===== src/rtl/fetch_if.sv =====
// Fetch unit bus: board controls, instruction memory link and decode handshake.
interface fetch_if #(
    parameter int unsigned PC_WIDTH    = 5,
    parameter int unsigned COUNT_WIDTH = 8
);
    logic                   step_button;
    logic                   run_mode;
    logic                   pc_load;
    logic [PC_WIDTH-1:0]    pc_load_addr;
    logic [31:0]            instruction_in;
    logic                   instr_ready;
    logic [PC_WIDTH-1:0]    pc_address;
    logic                   mem_enable;
    logic [31:0]            instr_out;
    logic [PC_WIDTH-1:0]    instr_pc;
    logic                   instr_valid;
    logic [COUNT_WIDTH-1:0] fetch_count;

    // Fetch unit side
    modport master (
        input  step_button, run_mode, pc_load, pc_load_addr, instruction_in, instr_ready,
        output pc_address, mem_enable, instr_out, instr_pc, instr_valid, fetch_count
    );

    // Board / memory / decode side
    modport slave (
        output step_button, run_mode, pc_load, pc_load_addr, instruction_in, instr_ready,
        input  pc_address, mem_enable, instr_out, instr_pc, instr_valid, fetch_count
    );
endinterface


===== src/rtl/fetch_unit.sv =====
// Instruction fetch: owns the PC, debounces the step button, fetches one word
// per FETCH cycle and offers it to decode over valid/ready.
module fetch_unit #(
    parameter int unsigned PC_WIDTH        = 5,
    parameter int unsigned DEBOUNCE_CYCLES = 16,
    parameter int unsigned COUNT_WIDTH     = 8
) (
    input  logic clk,
    input  logic rst_n,
    fetch_if.master bus
);

    localparam int unsigned DB_WIDTH = (DEBOUNCE_CYCLES > 2) ? $clog2(DEBOUNCE_CYCLES) : 1;
    localparam logic [DB_WIDTH-1:0] DB_LAST = DB_WIDTH'(DEBOUNCE_CYCLES - 1);

    typedef enum logic [1:0] {
        IDLE  = 2'd0,
        FETCH = 2'd1,
        HOLD  = 2'd2
    } state_t;

    logic [1:0]             sync_q;
    logic                   stable_q;
    logic [DB_WIDTH-1:0]    db_cnt_q;
    logic                   step_pulse_q;

    state_t                 state_q;
    state_t                 state_d;
    logic                   mem_enable_d;
    logic                   mem_enable_q;

    logic [PC_WIDTH-1:0]    pc_q;
    logic [31:0]            instr_out_q;
    logic [PC_WIDTH-1:0]    instr_pc_q;
    logic                   instr_valid_q;
    logic [COUNT_WIDTH-1:0] fetch_count_q;

    // Synchronize the raw button, then accept a level only after it holds steady
    always_ff @(posedge clk or negedge rst_n) begin
        if (!rst_n) begin
            sync_q       <= '0;
            stable_q     <= 1'b0;
            db_cnt_q     <= '0;
            step_pulse_q <= 1'b0;
        end else begin
            sync_q       <= {sync_q[0], bus.step_button};
            step_pulse_q <= 1'b0;
            if (sync_q[1] != stable_q) begin
                if (db_cnt_q == DB_LAST) begin
                    stable_q     <= sync_q[1];
                    db_cnt_q     <= '0;
                    step_pulse_q <= sync_q[1];
                end else begin
                    db_cnt_q <= db_cnt_q + DB_WIDTH'(1);
                end
            end else begin
                db_cnt_q <= '0;
            end
        end
    end

    // FSM state register; mem_enable is registered alongside so it tracks FETCH exactly
    always_ff @(posedge clk or negedge rst_n) begin
        if (!rst_n) begin
            state_q      <= IDLE;
            mem_enable_q <= 1'b0;
        end else begin
            state_q      <= state_d;
            mem_enable_q <= mem_enable_d;
        end
    end

    // Next-state logic; step pulses outside IDLE simply fall away
    always_comb begin
        state_d      = state_q;
        mem_enable_d = 1'b0;
        case (state_q)
            IDLE: begin
                if (bus.run_mode || step_pulse_q) begin
                    state_d = FETCH;
                end
            end
            FETCH: begin
                state_d = HOLD;
            end
            HOLD: begin
                if (bus.instr_ready) begin
                    state_d = bus.run_mode ? FETCH : IDLE;
                end
            end
            default: begin
                state_d = IDLE;
            end
        endcase
        mem_enable_d = (state_d == FETCH);
    end

    // PC update (a jump load beats the post-fetch increment) and instruction capture
    always_ff @(posedge clk or negedge rst_n) begin
        if (!rst_n) begin
            pc_q          <= '0;
            instr_out_q   <= '0;
            instr_pc_q    <= '0;
            instr_valid_q <= 1'b0;
            fetch_count_q <= '0;
        end else begin
            if (bus.pc_load) begin
                pc_q <= bus.pc_load_addr;
            end else if (state_q == FETCH) begin
                pc_q <= pc_q + PC_WIDTH'(1);
            end

            if (state_q == FETCH) begin
                instr_out_q   <= bus.instruction_in;
                instr_pc_q    <= pc_q;
                instr_valid_q <= 1'b1;
                fetch_count_q <= fetch_count_q + COUNT_WIDTH'(1);
            end else if ((state_q == HOLD) && bus.instr_ready) begin
                instr_valid_q <= 1'b0;
            end
        end
    end

    assign bus.pc_address  = pc_q;
    assign bus.mem_enable  = mem_enable_q;
    assign bus.instr_out   = instr_out_q;
    assign bus.instr_pc    = instr_pc_q;
    assign bus.instr_valid = instr_valid_q;
    assign bus.fetch_count = fetch_count_q;

endmodule

===== src/flat_wrapper.sv =====
// flat-port wrapper written by rule: the top's interface ports become plain ports
module fetch_unit_flat 
#(
    parameter int unsigned PC_WIDTH        = 5,
    parameter int unsigned DEBOUNCE_CYCLES = 16,
    parameter int unsigned COUNT_WIDTH     = 8
)
  (clk, rst_n, bus_step_button, bus_run_mode, bus_pc_load, bus_pc_load_addr, bus_instruction_in, bus_instr_ready, bus_pc_address, bus_mem_enable, bus_instr_out, bus_instr_pc, bus_instr_valid, bus_fetch_count);
  fetch_if #(.PC_WIDTH(PC_WIDTH), .COUNT_WIDTH(COUNT_WIDTH)) bus_i ();
  input  logic clk;
  input  logic rst_n;
  input wire logic [$bits(bus_i.step_button)-1:0] bus_step_button;
  input wire logic [$bits(bus_i.run_mode)-1:0] bus_run_mode;
  input wire logic [$bits(bus_i.pc_load)-1:0] bus_pc_load;
  input wire logic [$bits(bus_i.pc_load_addr)-1:0] bus_pc_load_addr;
  input wire logic [$bits(bus_i.instruction_in)-1:0] bus_instruction_in;
  input wire logic [$bits(bus_i.instr_ready)-1:0] bus_instr_ready;
  output wire logic [$bits(bus_i.pc_address)-1:0] bus_pc_address;
  output wire logic [$bits(bus_i.mem_enable)-1:0] bus_mem_enable;
  output wire logic [$bits(bus_i.instr_out)-1:0] bus_instr_out;
  output wire logic [$bits(bus_i.instr_pc)-1:0] bus_instr_pc;
  output wire logic [$bits(bus_i.instr_valid)-1:0] bus_instr_valid;
  output wire logic [$bits(bus_i.fetch_count)-1:0] bus_fetch_count;
  assign bus_i.step_button = bus_step_button;
  assign bus_i.run_mode = bus_run_mode;
  assign bus_i.pc_load = bus_pc_load;
  assign bus_i.pc_load_addr = bus_pc_load_addr;
  assign bus_i.instruction_in = bus_instruction_in;
  assign bus_i.instr_ready = bus_instr_ready;
  assign bus_pc_address = bus_i.pc_address;
  assign bus_mem_enable = bus_i.mem_enable;
  assign bus_instr_out = bus_i.instr_out;
  assign bus_instr_pc = bus_i.instr_pc;
  assign bus_instr_valid = bus_i.instr_valid;
  assign bus_fetch_count = bus_i.fetch_count;
  fetch_unit #(.PC_WIDTH(PC_WIDTH), .DEBOUNCE_CYCLES(DEBOUNCE_CYCLES), .COUNT_WIDTH(COUNT_WIDTH)) u_core (.clk(clk), .rst_n(rst_n), .bus(bus_i));
endmodule

===== config.mk =====
export PLATFORM = asap7
export DESIGN_NAME = fetch_unit_flat
export DESIGN_NICKNAME = d
export VERILOG_FILES = /design/src/rtl/fetch_if.sv /design/src/rtl/fetch_unit.sv /design/src/flat_wrapper.sv
export SDC_FILE = /design/constraint.sdc
export NUM_CORES = 1
export LEC_CHECK = 0
export BUFFER_PORTS_ARGS = -buffer_cell BUFx2_ASAP7_75t_R
export CAP_MARGIN = 20
export CORE_ASPECT_RATIO = 0.8
export CORE_UTILIZATION = 55
export CORNER = TC
export DETAILED_ROUTE_END_ITERATION = 8
export PLACE_DENSITY = 0.85
export SYNTH_ARGS = -nofsm -noshare
export SYNTH_HDL_FRONTEND = slang
export SYNTH_SLANG_ARGS = --single-unit

===== constraint.sdc =====
# times in ps, capacitances in fF
create_clock -name clk -period 330 [get_ports clk]
set_input_delay 16.5 -clock clk [delete_from_list [all_inputs] [get_ports clk]]
set_output_delay 16.5 -clock clk [all_outputs]
set_load 0.5 [all_outputs]

==> results of run 1 <==
[synthesized netlist by cell type, drive strengths merged]
cell type	n
AND2	9
AND3	35
AO21	34
AO22	1
AOI21	1
BUF	12
DFFASRHQN	61
INV	58
NAND2	5
OA21	9
OAI21	4
OR2	3
OR3	13
OR4	3
OR5	1
TIEHI	1
XNOR2	11
XOR2	2
[registers in the layout, summed over array words and instances, names as in the netlist]
register                cells
u_core.bus.fetch_count      8
u_core.bus.instr_out       32
u_core.bus.instr_pc         5
u_core.bus.instr_valid      1
u_core.bus.pc_address       5
u_core.db_cnt_q             4
u_core.stable_q             1
u_core.state_q              2
u_core.step_pulse_q         1
u_core.sync_q               2
[power by group through the flow]
stage	Combinational (mW)	Sequential, mW	Clock, mW
after detailed placement	0.383	0.364	0
after global placement	0.379	0.362	0
after global routing	0.424	0.361	0.159
final	0.403	0.358	0.151
after CTS	0.396	0.357	0.152
after floorplan	0.263	0.358	0
[cells by family after synthesis]
family	synth area share (%)
buffers and inverters	8.718
AND/OR/NAND/NOR	15.52
flip-flops	58.59
AO/OA/AOI/OAI	11.67
XOR/XNOR	5.393
other	0.1108
[worst paths after layout]
path / to / depth (start not counted)
min: u_core.db_cnt_q[3] / 1
max in group asynchronous: u_core.bus.instr_out[22] / 1
min reg2reg: u_core.sync_q[1] / 1
max reg2reg: u_core.bus.pc_address[0] / 4
max: bus_mem_enable / 3
min in group clk: u_core.bus.instr_out[12] / 4
[repair_timing]
action	4_1_cts	5_1_grt
setup buffers	0	0
hold endpoints to repair	41	23
resized for setup	0	0
hold buffers	56	23
[layer usage]
metal	part of all wire (%)	vias to the layer above	GRT usage [%]
M1	-	1232	-
M2	31	1711	19.56
M3	52	250	21.37
M4	12	64	4.914
M5	5.1	0	4.104
M6	0	0	0
M7	0	-	0
[critical path, stage by stage, from the launching register on]
cell and delay, ps:
DFFASRHQNx1 64, INVx1 18, BUFx3 47, BUFx2 34
[final cells by class]
cell class / instances / area, um^2 / share of cell area, %
clock buffers: 14 / 1.560 / 2.720
repair buffers: 177 / 13.02 / 22.70
tie cells: 61 / 2.668 / 4.652
flip-flops and latches: 61 / 23.12 / 40.32
multi-input cells: 131 / 12.86 / 22.42
inverters: 58 / 2.552 / 4.448
well taps: 54 / 1.575 / 2.745
==> impl_summary.log, run 1 <==
INFO  metric die_footprint = 109.9 um^2
INFO  metric grt_start_max_net_pins = 62
INFO  metric synth.largest_area_cell = DFFASRHQNx1
INFO  metric worst_slew_margin_rel = between 10% and 20%
INFO  metric routedLengthm2 = 277 um
INFO  metric share_of_post_route_cells_with_drive_strength_above_1 = 44.62%
INFO  metric power_switching_share = between 30 and 40%
INFO  metric critPathRequiredTime = 314 ps
INFO  metric grt_setup_unrepaired = false
INFO  metric worst_slew_pin_slew = 261.9 ps
INFO  metric antenna_violating_nets_post_route = 0
INFO  metric yosysWarnings = 1
INFO  metric final_core_util = ~84%
INFO  metric power.ir.vdd_worst = 5.822 mV
INFO  metric p_leak = between 30 and 40 nW
INFO  metric placed_cells_incl_taps = 463
INFO  metric period_needed = around 250 ps
INFO  metric top_level_ports = 95
INFO  metric n_fill_cell = 309
INFO  metric critical_path_peak_fanout = 34
INFO  metric dr.pass1.iters = 3
INFO  metric detailedPlacementHpwl = 593.3 um
INFO  metric flow.area_growth_from_synthesis = 45.33%
INFO  metric chipWidth = 11.47 um
INFO  metric mostFrequentLayoutCell = BUFx2
INFO  metric detail_route_m4_wl = between 100 and 150 um
INFO  metric switchingPower = ~0.3 mW
INFO  metric placed_cell_area = 50.04 um^2
INFO  metric route.vias.total = 3257
INFO  metric track_usage = between 10% and 20%
INFO  metric power.share.sequential = 39.2%
INFO  metric power.density_cell_area = 15900 mW/mm^2
INFO  metric insertion_delay = 62 ps
INFO  metric io_buffers = 94
INFO  metric drt_initial_violations = 83
INFO  metric post_synth_num_cell_types = 22
INFO  metric fin_worst_skew = 5.616 ps
INFO  metric finalInstanceArea = 57.36 um^2
INFO  metric tritoncts.num_buffers = 9
INFO  metric route.final.wire_length = 897 um
INFO  metric power.share.combinational = approximately 44%
INFO  metric hold_ws = 1.762 ps
INFO  metric core-area = between 60 and 70 um^2
INFO  metric max_clock_freq = a little over 4000 MHz
INFO  metric synth_top_cells_by_area = DFFASRHQNx1 (59%), AND3x1 (7.8%), AO21x1 (7.5%)
INFO  metric clock-sinks = 61
INFO  metric m3_length = 466 um
INFO  metric post-route-period-util = ~75%
INFO  metric clockRootBuffer = BUFx2
INFO  metric synth_largest_type_area_fraction = 58.59%
INFO  metric first_global_vias = 3047
INFO  metric reg2reg_setup_slack = 84 ps
INFO  metric setup_viol = 0
INFO  metric routabilityCongestion = 0.5715
INFO  metric synth.cell_area = roughly 39 um^2
INFO  metric worst_setup_hold_path_clk_slew = 30 ps
INFO  metric type_of_the_worst_min_delay_path = in2async
INFO  metric setup.worst_path.end_class = output pin
INFO  metric remaining_drc_errors = 0
INFO  metric layout_nets = 542
INFO  metric cts_max_path_buffers = 2
INFO  metric crit_path_start = u_core.state_q[0]
INFO  metric first_pass_grt_wire_length = 1.411 mm
INFO  metric fin_tns_setup = 0 ps
INFO  metric starting_density = 57.62%
INFO  metric crit_path_start_kind = register
INFO  metric fin_cells = between 500 and 600
INFO  metric arrival = 231 ps
INFO  metric final_report_hold_violation_count = 0
INFO  metric critPathKind = reg2out
INFO  metric worstReg2RegStart = u_core.state_q[1]
INFO  metric p_int = around 0.6 mW
INFO  metric clkPwrFrac = 16.6%
INFO  metric number_of_instances_in_the_synthesized_netlist = 263
INFO  metric report.final.slew_viol_count = 0
INFO  metric globalRoute.totalOverflow = 0
INFO  metric setup_ws = 82.62 ps
INFO  metric chipHeight = 9.577 um
INFO  metric antennaDiodeCount = 0
INFO  metric most-common-layout-cells = BUFx2 (182), DFFASRHQNx1 (61), TIEHIx1 (61)
INFO  metric pre_cts_slack = between 80 and 90 ps
INFO  metric ys_seq_area_share = slightly below 60%
INFO  metric wl_per_cell = around 1.6 um
INFO  metric max-cap-violations = 0
INFO  metric core.rowCount = 27
INFO  metric totalPowerFinal = 0.9118 mW
INFO  metric result_of_the_run = complete, no violations
INFO  metric cts_tree = done
INFO  metric vias_per_inst = 5.858
INFO  metric synth_area_per_cell = 0.1501 um^2
INFO  metric ctsHtreeMaxLevel = 3
INFO  metric synth-seq-cells = around 60
Note: power is estimated with default switching activity, not from simulation.
==> run 2, diff against run 1 <==
CORE_UTILIZATION = 47   (was 55)
PLACE_DENSITY = 0.77   (was 0.85)
clock period = 200 ps   (was 330 ps; I/O delays follow)
==> impl_summary.log, run 2 (same netlist as run 1, synthesis figures left out) <==
INFO  metric result_of_the_run = finished with violations
INFO  metric violations = setup timing
INFO  metric chipWidth = around 12 um
INFO  metric worstReg2RegStart = u_core.bus.fetch_count[2]
INFO  metric critical_path_peak_fanout = 3
INFO  metric route.vias.total = between 3000 and 4000
INFO  metric antenna_violating_nets_post_route = 0
INFO  metric crit_path_max_incr_delay = approximately 68 ps
INFO  metric insertion_delay = 63 ps
INFO  metric clockRootBuffer = BUFx2
INFO  metric cts_tree = done
INFO  metric worst_slew_pin_slew = 115.9 ps
INFO  metric area.sequential = 23.12 um^2
INFO  metric remaining_drc_errors = 0
INFO  metric die_footprint = roughly 120 um^2
INFO  metric p_leak = 46.25 nW
INFO  metric n_fill_cell = 388
INFO  metric critPathRequiredTime = 244 ps
INFO  metric multi_input_comb_area = about 13 um^2
INFO  metric max_clock_freq = ~4300 MHz
INFO  metric clock-sinks = 61
INFO  metric power.density_cell_area = roughly 27000 mW/mm^2
INFO  metric grt_setup_unrepaired = true
INFO  metric routabilityCongestion = 0.5309
INFO  metric report.final.slew_viol_count = 0
INFO  metric pre_cts_slack = -29.43 ps
INFO  metric worst_setup_hold_path_clk_slew = between 30 and 40 ps
INFO  metric setup.worst_path.end_class = register
INFO  metric starting_density = 47.74%
INFO  metric ctsHtreeMaxLevel = 3
INFO  metric drt_initial_violations = 59
INFO  metric arrival = 275 ps
INFO  metric first_pass_grt_wire_length = about 1.6 mm
INFO  metric dr.pass1.iters = 4
INFO  metric detailedPlacementHpwl = roughly 600 um
INFO  metric track_usage = 9.915%
INFO  metric first_global_vias = 3366
INFO  metric power.ir.vdd_worst = between 10 and 15 mV
INFO  metric wl_per_cell = 1.632 um
INFO  metric most-common-layout-cells = BUFx2 (191), DFFASRHQNx1 (61), TIEHIx1 (61)
INFO  metric critPathKind = reg2reg
INFO  metric chipHeight = 10.20 um
INFO  metric core.rowCount = 30
INFO  metric worstPathBufferInverterCount = 0
INFO  metric type_of_the_worst_min_delay_path = in2async
INFO  metric antennaDiodeCount = 0
INFO  metric worst_slew_margin_rel = 63.77%
INFO  metric period_needed = roughly 230 ps
INFO  metric cts_max_path_buffers = 2
INFO  metric core-area = 82.67 um^2
INFO  metric globalRoute.totalOverflow = 0
INFO  metric max-cap-violations = 0
INFO  metric fin_worst_skew = 6.191 ps
INFO  metric post-route-period-util = 115.4%
INFO  metric share_of_post_route_cells_with_drive_strength_above_1 = between 50 and 60%
INFO  metric final_core_util = 76.40%
INFO  metric route.final.wire_length = 1.002 mm
INFO  metric critPathMostFrequentCell = OR3x1
INFO  metric largest_register_ffs = 32
INFO  metric layout_nets = 592
INFO  metric kind_of_cell_adding_the_most_delay_to_the_critical_path = simple AND/OR/NAND/NOR gates
INFO  metric io_buffers = 94
INFO  metric tritoncts.num_buffers = 9
INFO  metric grt_start_max_net_pins = 36
INFO  metric crit_path_start_kind = register
INFO  metric vias_per_inst = around 5.8
INFO  metric critical_path.slowest_cell = DFFASRHQNx1
INFO  metric final_report_hold_violation_count = 0
INFO  metric flow.area_growth_from_synthesis = 60.03%
INFO  metric path_cells = OR3x1 > OR4x2 > OR3x1 > XNOR2x1
INFO  metric top_level_ports = between 90 and 100
INFO  metric crit_path_start = u_core.bus.fetch_count[2]
INFO  metric setup_viol = 36
INFO  metric mostFrequentLayoutCell = BUFx2
INFO  metric setup_ws = -30.85 ps
==> run 2: changes by cell type in the layout (fill, tap and decap cells not counted), moves of 3 or more <==
cell | before | now
BUFx3 | 3 | 27
BUFx6f | 1 | 17
BUFx2 | 182 | 191
INVx1 | 57 | 50
INVx2 | 1 | 6
BUFx8 | 4 | 0
BUFx10 | 1 | 4
INVx4 | 0 | 3
==> run 2: tightest hold or removal path: cells and delay by family <==
family	cells	cell delay, ps
buffers and inverters	5	88
==> run 2: area by class of cell <==
class | instances | share of cell area [%]
Clock inverter | 3 | 0.4155
Sequential cell | 61 | 36.61
Tap cell | 60 | 2.770
Tie cell | 61 | 4.224
Clock buffer | 13 | 2.331
Timing Repair Buffer | 227 | 28.86
Inverter | 58 | 4.247
Multi-Input combinational cell | 131 | 20.54
==> run 2: what timing repair did <==
item	4_1_cts	5_1_grt
setup buffers	7	11
gates cloned	0	4
hold buffers	92	1
endpoints found under the setup margin	54	30
hold endpoints to repair	102	1
gates resized for setup	11	27
pin swaps	4	29
==> run 2: final timing paths <==
kind	cells past startpoint	slack, ps	end
setup / recovery	4	-31	u_core.bus.fetch_count[6]
hold / removal	5	5	u_core.bus.instr_out[12]
setup reg to reg	4	-31	u_core.bus.fetch_count[6]
hold reg to reg	1	45	u_core.sync_q[1]
max in group asynchronous	6	100	u_core.bus.fetch_count[1]
min in group clk	5	8	u_core.bus.instr_out[26]
==> run 2: metrics by stage <==
stage                     std cells  total power, mW  cell area (um^2)  hold slack, ps  TNS [ps]
final                           614            1.696             63.16           4.581    -304.3
after CTS                       599            1.615             61.12          0.8786    -145.3
after global placement          485            1.271             51.80           15.43    -926.1
after global routing            614            1.755             63.16           2.783    -475.1
after floorplan                 323            1.030             42.18          -11.16    -313.6
after detailed placement        485            1.282             51.80           15.52     -1162
==> run 2: metal layers <==
layer / track usage (%) / up-vias / routed length [um]
M1: - / 1335 / -
M5: 3.594 / 0 / 51
M7: 0 / - / 0
M2: 20.72 / 1895 / 331
M6: 0 / 0 / 0
M4: 3.985 / 69 / 117
M3: 20.29 / 270 / 501
==> run 2: power breakdown <==
group	leakage, nW	internal, mW	switching, mW
Combinational	33.8	0.476	0.364
Clock	2.15	0.135	0.137
Sequential	10.3	0.527	0.0566
Total	46.2	1.14	0.557
==> run 3, diff against run 2 <==
CAP_MARGIN = unset   (was 20)
CORE_ASPECT_RATIO = unset   (was 0.8)
==> impl_summary.log, run 3 (same netlist as run 1, synthesis figures left out) <==
INFO  metric final_report_hold_violation_count = 0
INFO  metric fin_worst_skew = 6.730 ps
INFO  metric worst_setup_hold_path_clk_slew = 34 ps
INFO  metric remaining_drc_errors = 0
INFO  metric core.rowCount = 33
INFO  metric ctsHtreeMaxLevel = 3
INFO  metric report.final.slew_viol_count = 0
INFO  metric clockRootBuffer = BUFx2
INFO  metric drt_initial_violations = 66
INFO  metric critPathKind = reg2reg
INFO  metric crit_path_start_kind = register
INFO  metric setup_ws = -27.10 ps
INFO  metric layout_nets = 589
INFO  metric final_core_util = 76.58%
INFO  metric grt_start_max_net_pins = 49
INFO  metric grt_setup_unrepaired = true
INFO  metric result_of_the_run = finished with violations
INFO  metric largest_register_ffs = 32
INFO  metric critical_path_peak_fanout = 3
INFO  metric max_clock_freq = between 4000 and 5000 MHz
INFO  metric top_level_ports = 95
INFO  metric antennaDiodeCount = 0
INFO  metric die_footprint = 124.6 um^2
INFO  metric pre_cts_slack = -22.75 ps
INFO  metric flow.area_growth_from_synthesis = 57.78%
INFO  metric routedLengthm2 = approximately 300 um
INFO  metric tritoncts.num_buffers = 9
INFO  metric top_layer_used = M5
INFO  metric hold_ws = 2.861 ps
INFO  metric mostFrequentLayoutCell = BUFx2
INFO  metric violations = setup timing
INFO  metric share_of_post_route_cells_with_drive_strength_above_1 = 50.45%
INFO  metric route.final.wire_length = approximately 920 um
INFO  metric power.density_cell_area = 26240 mW/mm^2
INFO  metric chipHeight = 11.16 um
INFO  metric power.ir.vdd_worst = between 7 and 8 mV
INFO  metric m3_length = 463 um
INFO  metric period_needed = 227.1 ps
INFO  metric track_usage = between 9 and 10%
INFO  metric post-route-period-util = 113.5%
INFO  metric p_leak = 44.31 nW
INFO  metric worst_slew_margin_rel = 72.22%
INFO  metric routabilityCongestion = 0.5209
INFO  metric antenna_violating_nets_post_route = 0
INFO  metric clock-sinks = slightly above 60
INFO  metric worst_slew_pin_slew = between 80 and 90 ps
INFO  metric chipWidth = 11.16 um
INFO  metric detail_route_m4_wl = 105 um
INFO  metric arrival = 269 ps
INFO  metric setup.worst_path.end_class = register
INFO  metric starting_density = approximately 49%
INFO  metric vias_per_inst = 5.635
INFO  metric cts_max_path_buffers = 2
INFO  metric wl_per_cell = 1.493 um
INFO  metric insertion_delay = 62 ps
INFO  metric detailedPlacementHpwl = 579 um
INFO  metric first_pass_grt_wire_length = 1.445 mm
INFO  metric setup_viol = 19
INFO  metric type_of_the_worst_min_delay_path = in2reg
INFO  metric max-cap-violations = 0
INFO  metric cts_tree = done
INFO  metric most-common-layout-cells = BUFx2 (196), DFFASRHQNx1 (61), TIEHIx1 (61)
INFO  metric core-area = about 81 um^2
INFO  metric io_buffers = 94
INFO  metric first_global_vias = approximately 3300
INFO  metric fin_tns_setup = -153.3 ps
INFO  metric dr.pass1.iters = 3
INFO  metric n_fill_cell = around 380
INFO  metric route.vias.total = 3477
INFO  metric critPathRequiredTime = 242 ps
INFO  metric globalRoute.totalOverflow = 0
==> run 3: cell types whose count changed in the layout (fill, tap and decap cells not counted) <==
cell	delta
BUFx3	+3
INVx1	+3
BUFx6f	-9
INVx3	+1
INVx4	-3
BUFx2	+5
BUFx10	-1
INVx2	-2
==> run 3: final timing paths <==
path	endpoint	cells after the start	slack (ps)	from
worst max-delay path	u_core.bus.fetch_count[7]	4	-27	u_core.bus.fetch_count[2]
worst min-delay path	u_core.bus.instr_out[18]	4	3	bus_instruction_in[18]
worst max register to register	u_core.bus.fetch_count[7]	4	-27	u_core.bus.fetch_count[2]
worst min register to register	u_core.sync_q[1]	1	47	u_core.sync_q[0]
max in group asynchronous	u_core.bus.instr_out[0]	6	112	rst_n
min in group asynchronous	u_core.bus.pc_address[0]	5	9	rst_n
==> run 3: what timing repair did <==
action / CTS / global route
pin swaps: 5 / 2
hold buffers: 89 / 2
setup buffers: 2 / 12
gates resized for setup: 14 / 5
cloned: 1 / 1
setup endpoints to repair: 48 / 45
hold endpoints to repair: 102 / 2
==> run 3: cell type report <==
type	instances	area (um^2)	share of cell area, %
timing repair buffer	224	17.39	27.93
tap	66	1.925	3.091
clock buffer	14	1.414	2.271
clock inverter	2	0.1458	0.2341
sequential	61	23.12	37.13
inverter	58	2.624	4.214
tie	61	2.668	4.285
multi-input combinational	131	12.98	20.84
==> run 3: routing by layer <==
layer | GRT usage [%] | vias to the layer above
M1 | - | 1329
M2 | 18.81 | 1849
M3 | 18.79 | 242
M4 | 3.344 | 57
M5 | 3.136 | 0
M6 | 0 | 0
M7 | 0 | -
==> run 3: stage by stage <==
stage / cell area (um^2) / power (mW) / std cells
after global placement: 52.27 / 1.280 / 495
after CTS: 61.00 / 1.590 / 603
after detailed placement: 52.27 / 1.289 / 495
after floorplan: 42.18 / 1.030 / 323
final: 62.27 / 1.634 / 617
after global routing: 62.27 / 1.692 / 617
==> run 3: critical path, cell delays in order (launching register included) <==
cell	delay [ps]
DFFASRHQNx1	66
OR3x1	35
OR4x2	47
OR4x1	44
XNOR2x1	14
==> run 3: where the power goes <==
group          switching (mW)  internal (mW)
Clock                   0.128          0.121
Sequential             0.0539          0.528
Combinational           0.354          0.450
Total                   0.536           1.10
